**config.mk**
```make
export PLATFORM = ihp-sg13g2
export DESIGN_NAME = hex_rotate_sequencer_flat
export DESIGN_NICKNAME = d
export VERILOG_FILES = /design/src/rtl/hex_rotate_sequencer_if.sv /design/src/rtl/hex_rotate_sequencer.sv /design/src/flat_wrapper.sv
export SDC_FILE = /design/constraint.sdc
export NUM_CORES = 1
export LEC_CHECK = 0
export ABC_AREA = 1
export ABC_CLOCK_PERIOD_IN_PS = 3700
export BUFFER_PORTS_ARGS = -buffer_cell sg13g2_buf_2
export CORE_ASPECT_RATIO = 0.9
export CORE_UTILIZATION = 59
export CTS_BUF_LIST = sg13g2_buf_2
export CTS_CLUSTER_SIZE = 7
export DETAILED_ROUTE_END_ITERATION = 10
export PLACE_DENSITY = 0.85
export SETUP_SLACK_MARGIN = 0.1
export SKIP_LAST_GASP = 1
export SLEW_MARGIN = 15
export SYNTH_ARGS = -nofsm -noshare
export SYNTH_HDL_FRONTEND = slang
export SYNTH_SLANG_ARGS = --single-unit
```
**constraint.sdc**
```tcl
create_clock -name CLOCK_50 -period 3.7 [get_ports CLOCK_50]
set_input_delay 0.74 -clock CLOCK_50 [delete_from_list [all_inputs] [get_ports CLOCK_50]]
set_output_delay 0.74 -clock CLOCK_50 [all_outputs]
set_load 0.05 [all_outputs]
```
**src/rtl/hex_rotate_sequencer_if.sv**
```systemverilog
// Bus between the HEX rotation sequencer and whatever drives it.
// Control inputs from the driver:
//   RUN (auto-rotate level), DIR (0 = increment, 1 = decrement),
//   STEP (manual step level), LOAD (load strobe), LOAD_VAL[1:0].
// Outputs from the sequencer:
//   OFFSET[1:0], CODE3..CODE0[1:0] (per-digit char codes),
//   TICK (one-cycle change pulse), RUNNING (FSM in RUN).
interface hex_rotate_sequencer_if;
  logic       RUN;
  logic       DIR;
  logic       STEP;
  logic       LOAD;
  logic [1:0] LOAD_VAL;
  logic [1:0] OFFSET;
  logic [1:0] CODE3;
  logic [1:0] CODE2;
  logic [1:0] CODE1;
  logic [1:0] CODE0;
  logic       TICK;
  logic       RUNNING;

  modport master (
    output RUN, DIR, STEP, LOAD, LOAD_VAL,
    input  OFFSET, CODE3, CODE2, CODE1, CODE0, TICK, RUNNING
  );

  modport slave (
    input  RUN, DIR, STEP, LOAD, LOAD_VAL,
    output OFFSET, CODE3, CODE2, CODE1, CODE0, TICK, RUNNING
  );
endinterface

```
**src/rtl/hex_rotate_sequencer.sv**
```systemverilog
// Rotation-offset sequencer for the 4-digit HEX character rotation path.
// Advances a 2-bit offset on a prescaled timer (RUN state), on a rising
// edge of STEP, or loads it directly; drives per-digit char codes.
// Ports:
//   CLOCK_50 - system clock (rising edge)
//   RESET    - synchronous active-high reset
//   bus      - hex_rotate_sequencer_if.slave (controls in, offset/codes/status out)
module hex_rotate_sequencer #(
  parameter int unsigned PRESCALE = 50000000,
  parameter int unsigned CNT_W    = 26
) (
  input  logic                   CLOCK_50,
  input  logic                   RESET,
  hex_rotate_sequencer_if.slave  bus
);

  localparam logic [CNT_W-1:0] CNT_LAST = CNT_W'(PRESCALE - 1);

  typedef enum logic {
    ST_HOLD = 1'b0,
    ST_RUN  = 1'b1
  } state_e;

  state_e           state_q, state_d;
  logic [CNT_W-1:0] cnt_q, cnt_d;
  logic [1:0]       offset_q, offset_d;
  logic             step_q;
  logic             tick_q, tick_d;
  logic             step_req_c;
  logic             wrap_c;

  // FSM state register
  always_ff @(posedge CLOCK_50) begin
    if (RESET) state_q <= ST_HOLD;
    else       state_q <= state_d;
  end

  // Next-state: RUN level selects the state directly
  always_comb begin
    state_d = state_q;
    if (bus.RUN) state_d = ST_RUN;
    else         state_d = ST_HOLD;
  end

  // Prescaler / offset / tick next values
  always_comb begin
    cnt_d      = cnt_q;
    offset_d   = offset_q;
    step_req_c = bus.STEP & ~step_q;
    // Counter only runs while staying in RUN; leaving RUN freezes it
    wrap_c     = (state_q == ST_RUN) && bus.RUN && (cnt_q == CNT_LAST);

    if (state_q == ST_RUN && bus.RUN) begin
      cnt_d = wrap_c ? '0 : cnt_q + CNT_W'(1);
    end else if (state_q == ST_HOLD && bus.RUN) begin
      cnt_d = '0;
    end

    // LOAD beats step, step beats wrap; step and wrap together give one advance
    if (bus.LOAD) begin
      offset_d = bus.LOAD_VAL;
      cnt_d    = '0;
    end else if (step_req_c || wrap_c) begin
      offset_d = bus.DIR ? offset_q - 2'd1 : offset_q + 2'd1;
      if (step_req_c && state_q == ST_RUN) cnt_d = '0;
    end

    tick_d = (offset_d != offset_q);
  end

  // Datapath registers
  always_ff @(posedge CLOCK_50) begin
    if (RESET) begin
      cnt_q    <= '0;
      offset_q <= 2'd0;
      step_q   <= 1'b0;
      tick_q   <= 1'b0;
    end else begin
      cnt_q    <= cnt_d;
      offset_q <= offset_d;
      step_q   <= bus.STEP;
      tick_q   <= tick_d;
    end
  end

  // Codes are decoded from the registered offset only
  assign bus.OFFSET  = offset_q;
  assign bus.CODE3   = offset_q;
  assign bus.CODE2   = offset_q + 2'd1;
  assign bus.CODE1   = offset_q + 2'd2;
  assign bus.CODE0   = offset_q + 2'd3;
  assign bus.TICK    = tick_q;
  assign bus.RUNNING = (state_q == ST_RUN);

endmodule

```
**src/flat_wrapper.sv**
```systemverilog
// flat-port wrapper written by rule: the top's interface ports become plain ports
module hex_rotate_sequencer_flat 
#(
  parameter int unsigned PRESCALE = 50000000,
  parameter int unsigned CNT_W    = 26
)
  (CLOCK_50, RESET, bus_RUN, bus_DIR, bus_STEP, bus_LOAD, bus_LOAD_VAL, bus_OFFSET, bus_CODE3, bus_CODE2, bus_CODE1, bus_CODE0, bus_TICK, bus_RUNNING);
  hex_rotate_sequencer_if bus_i ();
  input  logic CLOCK_50;
  input  logic RESET;
  input wire logic [$bits(bus_i.RUN)-1:0] bus_RUN;
  input wire logic [$bits(bus_i.DIR)-1:0] bus_DIR;
  input wire logic [$bits(bus_i.STEP)-1:0] bus_STEP;
  input wire logic [$bits(bus_i.LOAD)-1:0] bus_LOAD;
  input wire logic [$bits(bus_i.LOAD_VAL)-1:0] bus_LOAD_VAL;
  output wire logic [$bits(bus_i.OFFSET)-1:0] bus_OFFSET;
  output wire logic [$bits(bus_i.CODE3)-1:0] bus_CODE3;
  output wire logic [$bits(bus_i.CODE2)-1:0] bus_CODE2;
  output wire logic [$bits(bus_i.CODE1)-1:0] bus_CODE1;
  output wire logic [$bits(bus_i.CODE0)-1:0] bus_CODE0;
  output wire logic [$bits(bus_i.TICK)-1:0] bus_TICK;
  output wire logic [$bits(bus_i.RUNNING)-1:0] bus_RUNNING;
  assign bus_i.RUN = bus_RUN;
  assign bus_i.DIR = bus_DIR;
  assign bus_i.STEP = bus_STEP;
  assign bus_i.LOAD = bus_LOAD;
  assign bus_i.LOAD_VAL = bus_LOAD_VAL;
  assign bus_OFFSET = bus_i.OFFSET;
  assign bus_CODE3 = bus_i.CODE3;
  assign bus_CODE2 = bus_i.CODE2;
  assign bus_CODE1 = bus_i.CODE1;
  assign bus_CODE0 = bus_i.CODE0;
  assign bus_TICK = bus_i.TICK;
  assign bus_RUNNING = bus_i.RUNNING;
  hex_rotate_sequencer #(.PRESCALE(PRESCALE), .CNT_W(CNT_W)) u_core (.CLOCK_50(CLOCK_50), .RESET(RESET), .bus(bus_i));
endmodule
```
* Yosys cells after proc, flatten, opt, wreduce, memory -nomap -nowiden
Index checks and enable logic that the tools add are counted.
Operators by class: magnitude comparators 0, $mul 0, equal/unequal tests 2, reductions and logical operators 6, bitwise operators 3, divide/modulo/power cells 0, add/subtract/negate cells 5, muxes and demuxes 9, shift-type cells 0
Operators by type and width (count):
- 26-bit 2-to-1 mux | 5
- 26-bit by 1-bit adder with 26-bit output, second input constant | 1
- 26-bit equality test, second input constant | 1
- 2-bit 2-to-1 mux | 3
- 2-bit adder, second input constant | 2
- 1-bit logical AND | 4
- 2-bit by 1-bit adder with 2-bit output, second input constant | 1
- 2-bit inequality test | 1
- 1-bit NOT | 2
- 2-bit OR reduction | 1
- 2-bit by 1-bit subtractor with 2-bit output, second input constant | 1
- 1-bit bitwise AND | 1
- 1-bit logical OR | 1
- 1-bit 2-to-1 mux | 1
Word-level totals: flip-flop bits (word level) 31, output and inout bits 12, memory bits (read-only) 0, memory bits (writable) 0, bits in latches 0, bits of input ports 8, memories kept 0, word-level logic and storage cells 30

* Depth between registers and ports, before layout
Gate-level depths: netlist of run 1.
depth after elaboration 6, gate-level depth with buffers 13, depth with buffers taken out 13

* Worst setup path after synthesis of run 1
No wires, ideal clock.
path kind reg2out, from register u_core.offset_q[0] (netlist: u_core.bus.CODE3[0]), to output port bus_CODE2[1], path buffers 0, stages on the path, launching flop included 3, path slack 1.762 ns, arrival time 1.198 ns, required time 2.960 ns, path through dfrbpq_1 -> xnor2_1 -> inv_1
On the way: longest elaborated chain between the ends 1
RTL lines:
- start: declaration | line hex_rotate_sequencer.sv:26 | logic [1:0] offset_q, offset_d;
- start signal: assignment | line hex_rotate_sequencer.sv:80 | offset_q <= offset_d;
- 2-bit by 1-bit adder with 2-bit output | line hex_rotate_sequencer.sv:89 | assign bus.CODE2 = offset_q + 2'd1;
- end: declaration | line flat_wrapper.sv:18 | output wire logic [$bits(bus_i.CODE2)-1:0] bus_CODE2;
Every way passes these cells.

* Worst setup path after layout of run 1
from input port bus_RUN, to register u_core.cnt_q[17]
On the way: longest elaborated chain between the ends 6, elaborated cells on any way between the ends 9, classes of those cells mux (5); reduce/logical (4)
RTL lines:
- start: declaration | line flat_wrapper.sv:11 | input wire logic [$bits(bus_i.RUN)-1:0] bus_RUN;
- 1-bit logical AND | line hex_rotate_sequencer.sv:51, hex_rotate_sequencer.sv:53
- 1-bit logical AND | line hex_rotate_sequencer.sv:51 | wrap_c = (state_q == ST_RUN) && bus.RUN && (cnt_q == CNT_LAST);
- 26-bit 2-to-1 mux | line hex_rotate_sequencer.sv:54 | cnt_d = wrap_c ? '0 : cnt_q + CNT_W'(1);
- 26-bit 2-to-1 mux | line hex_rotate_sequencer.sv:53 | if (state_q == ST_RUN && bus.RUN) begin
- 26-bit 2-to-1 mux | line hex_rotate_sequencer.sv:65 | if (step_req_c && state_q == ST_RUN) cnt_d = '0;
- 26-bit 2-to-1 mux * | line hex_rotate_sequencer.sv:63 | end else if (step_req_c || wrap_c) begin
- end signal: assignment | line hex_rotate_sequencer.sv:79 | cnt_q <= cnt_d;
- end: declaration | line hex_rotate_sequencer.sv:25 | logic [CNT_W-1:0] cnt_q, cnt_d;
Mark *: on every way between the ends. The rest lies on a longest branch, timed or not. A chain may end at the register's enable or synchronous reset.

==> flow_summary.ini, run 1 <==
[critical_path]
crit_path_max_incr_delay_ns = 0.15
crit_chain = buf_2 > nand2_1 > inv_1 > nand3_1 > nor2_1 > nand2_1 > nand2_1 > inv_2 > buf_1 > nand2b_2 > nand2_1 > a22oi_1 > nor2_1
worstPathRequired_ns = 3.81
crit_family = simple AND/OR/NAND/NOR gates
r2r.worst_path.cells = 12
crit_start = bus_RUN
r2r_setup_slack_ns = 2.24
worstPathArrival_ns = 1.85
start_kind = primary input
critPathCapture = u_core.cnt_q[17]
r2r_start = u_core.cnt_q[21]
crit_slowest_cell = buf_1
r2r-end = u_core.cnt_q[17]
path_class = primary input to flip-flop
cp_common_cell = nand2_1
path_max_fanout = 8
critical_path_depth = 13
worstSetupEndpointType = flip-flop
path_buf_inv = 4

[global_route]
overflow = 0
grt_pass1_wl_um = 8798
grt_pass1_vias = 1527
antenna_found_initial = 0
grtUsageTotal_pct = 6.693
grt_max_degree = 9

[floorplanning]
fp.dieArea_um2 = 11870
start_util_pct = 61.32
row_count = 18
die-height_um = 105.1
tap_cells = 0
io_pins = 20
core_um2 = 5258
die_x_um = 112.9

[logic_synthesis]
synth.cell_area_um2 = 3224
synth.avg_cell_area_um2 = 13.60
ys.flop_type = dfrbpq_1
yosys_register_bits = 31
synthCells = 237
synthDistinctLibCells = 25
yosysSeqAreaShare_pct = 47.11
yosys_warnings = 1

[timing]
setup_tns_ns = 0
rsz0062_at_grt = false
fin_ws_ns = 1.962
hold_viol_final = 0
slew_headroom_pct = 82.71
drv_fanout = 0
skew_ns = 0.008061
fin_crit_ns = 1.738
setup_viol_count_final = 0
fin_crit_sh_pct = 46.99
tightest_slew_ns = 0.4335
clock.fmax_mhz = 575.2
slew_violations = 0
whs_ns = 0.3099

[placement]
gp_congestion = 0.4643
dp.cells = 284
port_buffers = 19
hpwl_um = 4083
place_ws_ns = 1.715
place_area_um2 = 3600

[final_layout]
syn2layout_area_growth_pct = 14.35
drive_above_1_share_pct = 15.65
antennaDiodeCount = 0
postLayoutCellArea_um2 = 3687
nets = 303
layout_common_cells = 45 x nand2_1, 38 x nor2_1, 31 x dfrbpq_1, 31 x tiehi, 30 x inv_1
layout_commonest_cell = nand2_1
layout.cells.non_filler = 294

[flow_run]
maxCapViolations = 0

[clocking]
cts_setup_buffers = 0
h-tree-depth = 3
numCtsBuffers = 9
path_clk_slew_ns = 0.05
clockRootBuffer = buf_2
clock_latency_ns = 0.24
cts_tree = done
cts_buffer_depth = 2
cts_hold_buffers = 0
cts.sinks = 31
cts_resized = 0

[detailed_routing]
drt_pass1_iterations = 4
avgRoutedWirePerCell_um = 17.51
viasPerCell = 5.395
drt-initial-drc-count = 70
drt_wl_total_um = 5147
ant_nets = 0
drc = 0
num_vias = 1586

[power_and_ir_drop]
powerDensity_nw_per_um2 = 172.6
ir_drop_uv = 2551
leakage_uw = 0.1061

[min_path]
min_path_type = flip-flop to flip-flop

[run_status]
status = finished clean
-- logic make-up after synthesis --
group / count (synthesis) / share of synthesized area [%]
compound gates: 26 / 8.377
xor+xnor: 4 / 1.801
buf+inv: 38 / 6.922
flops: 31 / 47.11
other cells: 1 / 0.2251
simple gates: 137 / 35.57
-- worst register-to-register path: cells and delay by family, from the launching register on --
family / cells / stage delay [ns]
buffers and inverters: 2 / 0.22
AO/OA/AOI/OAI: 1 / 0.08
AND/OR/NAND/NOR: 9 / 0.83
flip-flops: 1 / 0.21
-- where the power goes --
| part | switching (uW) | internal [uW] | total, uW |
|---|---|---|---|
| Clock | 73.1 | 48.3 | 121 |
| Combinational | 41.9 | 15.6 | 57.5 |
| Sequential | 2.09 | 455 | 458 |
-- cell type report --
cell class | count | area, um^2
clock buffers | 9 | 81.65
repair buffers | 25 | 215.9
fillers | 284 | 1571
clock inverters | 1 | 5.443
flip-flops and latches | 31 | 1519
inverters | 30 | 165.1
multi-input cells | 167 | 1475
tie cells | 31 | 225.0
-- synth_stat cells (5+ instances only) --
master | n | area, um^2
o21ai_1 | 6 | 54.43
a22oi_1 | 7 | 75.94
nand2_1 | 45 | 326.6
dfrbpq_1 | 31 | 1519
a21oi_1 | 9 | 81.65
nor3_1 | 17 | 154.2
inv_1 | 29 | 157.9
nand3_1 | 12 | 108.9
nand2_2 | 6 | 65.32
buf_1 | 8 | 58.06
nand2b_1 | 5 | 45.36
nor2_1 | 38 | 275.8
-- layer usage --
metal	global-route usage, %	wire, um	vias to the layer above
Metal5	0	0	-
Metal3	9.531	2004	45
Metal2	18.34	2898	679
Metal4	0	244	0
Metal1	-	-	862
-- per-stage QoR --
stage	util [%]	power, uW
2_1_floorplan	-	505.0
3_3_place_gp	68.46	520.6
3_5_place_dp	68.46	521.3
4_1_cts	70.12	640.1
5_1_grt	70.12	660.7
6_report	70.12	636.5
-- registers in the layout, indices dropped and copies added (netlist names) --
name and count:
u_core.bus.CODE3 2, u_core.bus.RUNNING 1, u_core.bus.TICK 1, u_core.cnt_q 26, u_core.step_q 1
-- worst min-delay path by stage --
| stage | from | endpoint | slack, ns | cells after the start |
|---|---|---|---|---|
| detailed placement | u_core.cnt_q[24] | u_core.cnt_q[24] | 0.30 | 2 |
| floorplan | u_core.cnt_q[8] | u_core.cnt_q[8] | 0.27 | 2 |
| global placement | u_core.cnt_q[8] | u_core.cnt_q[8] | 0.29 | 2 |
| CTS | u_core.cnt_q[24] | u_core.cnt_q[24] | 0.31 | 2 |
| global route | u_core.cnt_q[22] | u_core.cnt_q[22] | 0.33 | 2 |
| finish | u_core.cnt_q[22] | u_core.cnt_q[22] | 0.31 | 2 |
No activity file was read; power rests on OpenSTA's default activity.
==> inputs of run 2 (changes only) <==
--- a/config.mk
+++ b/config.mk
@@ -6,7 +6,7 @@
 export NUM_CORES = 1
 export LEC_CHECK = 0
 export ABC_AREA = 1
-export ABC_CLOCK_PERIOD_IN_PS = 3700
+export ABC_CLOCK_PERIOD_IN_PS = 1600
 export BUFFER_PORTS_ARGS = -buffer_cell sg13g2_buf_2
 export CORE_ASPECT_RATIO = 0.9
 export CORE_UTILIZATION = 59
==> constraint.sdc (replaced) <==
create_clock -name CLOCK_50 -period 1.6 [get_ports CLOCK_50]
set_input_delay 0.32 -clock CLOCK_50 [delete_from_list [all_inputs] [get_ports CLOCK_50]]
set_output_delay 0.32 -clock CLOCK_50 [all_outputs]
set_load 0.05 [all_outputs]
==> run 2 against run 1 <==
Sequential share of layout area down 0.47 points. Global-route usage about the same. First-iteration DRC count rose by 56%. Sequential cell count stayed put. Register-to-register slack lost 2.0 ns. Largest power group unchanged.
==> flow_summary.ini, run 2 (same netlist as run 1, synthesis figures left out) <==
[run_status]
status = finished clean

[timing]
setup_tns_ns = 0
slew_violations = 0
setup_viol_count_final = 0
whs_ns = 0.2425
hold_viol_final = 0
skew_ns = 0.01569
rsz0062_at_grt = false
drv_fanout = 0
fin_crit_ns = 1.389
slew_headroom_pct = 91.91
fin_crit_sh_pct = 86.83
fin_ws_ns = 0.2107
clock.fmax_mhz = 719.8
tightest_slew_ns = 0.2030

[final_layout]
antennaDiodeCount = 0
largest_reg_flops = 26
fin_util_pct = 71.01
multi_input_comb_area_um2 = 1490
nets = 307
regMostFlops = u_core.cnt_q
drive_above_1_share_pct = 17.11
fill_cells = 270
seqCellArea_um2 = 1520
layout.cells.non_filler = 298
layout_common_cells = 44 x nand2_1, 37 x nor2_1, 31 x tiehi
syn2layout_area_growth_pct = 15.81
layout_commonest_cell = nand2_1

[floorplanning]
die-height_um = 105.1
die_x_um = 112.9
row_count = 18
fp.dieArea_um2 = 11870
start_util_pct = 61.32
io_pins = 20
tap_cells = 0
core_um2 = 5258

[detailed_routing]
num_vias = 1613
drt_pass1_iterations = 4
avgRoutedWirePerCell_um = 18.14
drt_wl_total_um = 5407
drt-initial-drc-count = 109
viasPerCell = 5.413
drc = 0
ant_nets = 0

[placement]
place_ws_ns = 0.1729
hpwl_um = 4242
dp.cells = 286
port_buffers = 19
gp_congestion = 0.4543

[critical_path]
worstPathRequired_ns = 1.71
crit_chain = nand2_1 > nor2b_1 > nand2_1 > nor2_1 > nand2_1 > nand2_1 > nand2_1 > nand3_1 > nand2_1 > nand2_1 > nand2_1 > a21oi_1
worstSetupEndpointType = flip-flop
crit_slowest_cell = dfrbpq_1
r2r_start = u_core.cnt_q[12]
crit_start = u_core.cnt_q[12]
r2r_setup_slack_ns = 0.21
cp_common_cell = nand2_1
start_kind = flip-flop
crit_path_max_incr_delay_ns = 0.21
path_class = flip-flop to flip-flop
path_max_fanout = 5
worstPathArrival_ns = 1.50

[flow_run]
maxCapViolations = 0

[clocking]
clock_latency_ns = 0.23
cts_buffer_depth = 2
cts_hold_buffers = 0
clockRootBuffer = buf_2
path_clk_slew_ns = 0.06
cts.sinks = 31
h-tree-depth = 3
cts_tree = done
numCtsBuffers = 9

[global_route]
grt_pass1_wl_um = 8942
metal4_usage_pct = 0.2445
grtUsageTotal_pct = 6.710
top_usage_layer = Metal2
grt_max_degree = 9
antenna_found_initial = 0
grt_pass1_vias = 1617
grt_use_metal3_pct = 9.994
overflow = 0
grt_util_metal2_pct = 17.56

[power_and_ir_drop]
leakage_uw = 0.1065
ir_drop_uv = 6193
powerDensity_nw_per_um2 = 395.1

[min_path]
min_from = RESET
min_path_type = primary input to flip-flop
==> run 2: changes by cell type in the layout (fill, tap and decap cells not counted) <==
cell,previous run,this run
buf_1,6,10
dfrbpq_1,31,30
dfrbpq_2,0,1
inv_1,30,29
inv_2,1,2
nand2_1,45,44
nand2_2,6,7
nor2_1,38,37
nor2_2,4,5
nor3_1,17,16
nor3_2,2,3
==> run 2: report_power, final <==
group          internal, uW  switching (uW)  total [uW]
Sequential             1050            5.04        1060
Combinational          36.5            98.3         135
Clock                   112             170         282
Total                  1200             274        1480
==> run 2: final cells by class <==
class / instances / share of cell area, %
clock buffers: 9 / 2.187
clock inverters: 1 / 0.1458
inverters: 30 / 4.470
multi-input cells: 167 / 39.89
flip-flops and latches: 31 / 40.72
tie cells: 31 / 6.025
repair buffers: 29 / 6.560
==> run 2: routing by layer <==
metal / vias to the layer above / routed length, um
Metal1: 873 / -
Metal4: 0 / 232
Metal2: 689 / 2994
Metal5: - / 0
Metal3: 51 / 2179
==> run 2: path summary, 6_finish.rpt <==
check                                        to  cells past startpoint
worst max-delay path            u_core.bus.TICK                     12
worst min-delay path              u_core.step_q                      2
worst max register to register  u_core.bus.TICK                     12
worst min register to register  u_core.cnt_q[5]                      2
==> run 2: repair_timing <==
| item | in CTS | in global routing |
|---|---|---|
| endpoints found under the setup margin | 0 | 8 |
| setup buffers | 0 | 2 |
| gates resized for setup | 0 | 4 |
==> run 2: worst max-delay path, delay by kind of cell, from the launching register on <==
family           cells  cell delay (ns)
AND/OR/NAND/NOR     11             0.99
flip-flops           1             0.21
AO/OA/AOI/OAI        1             0.06
==> run 2: per-stage QoR <==
stage	total power, uW	area (um^2)
after floorplan	1168	3444
after global placement	1204	3616
after detailed placement	1207	3616
after CTS	1479	3703
after global routing	1522	3734
final	1475	3734
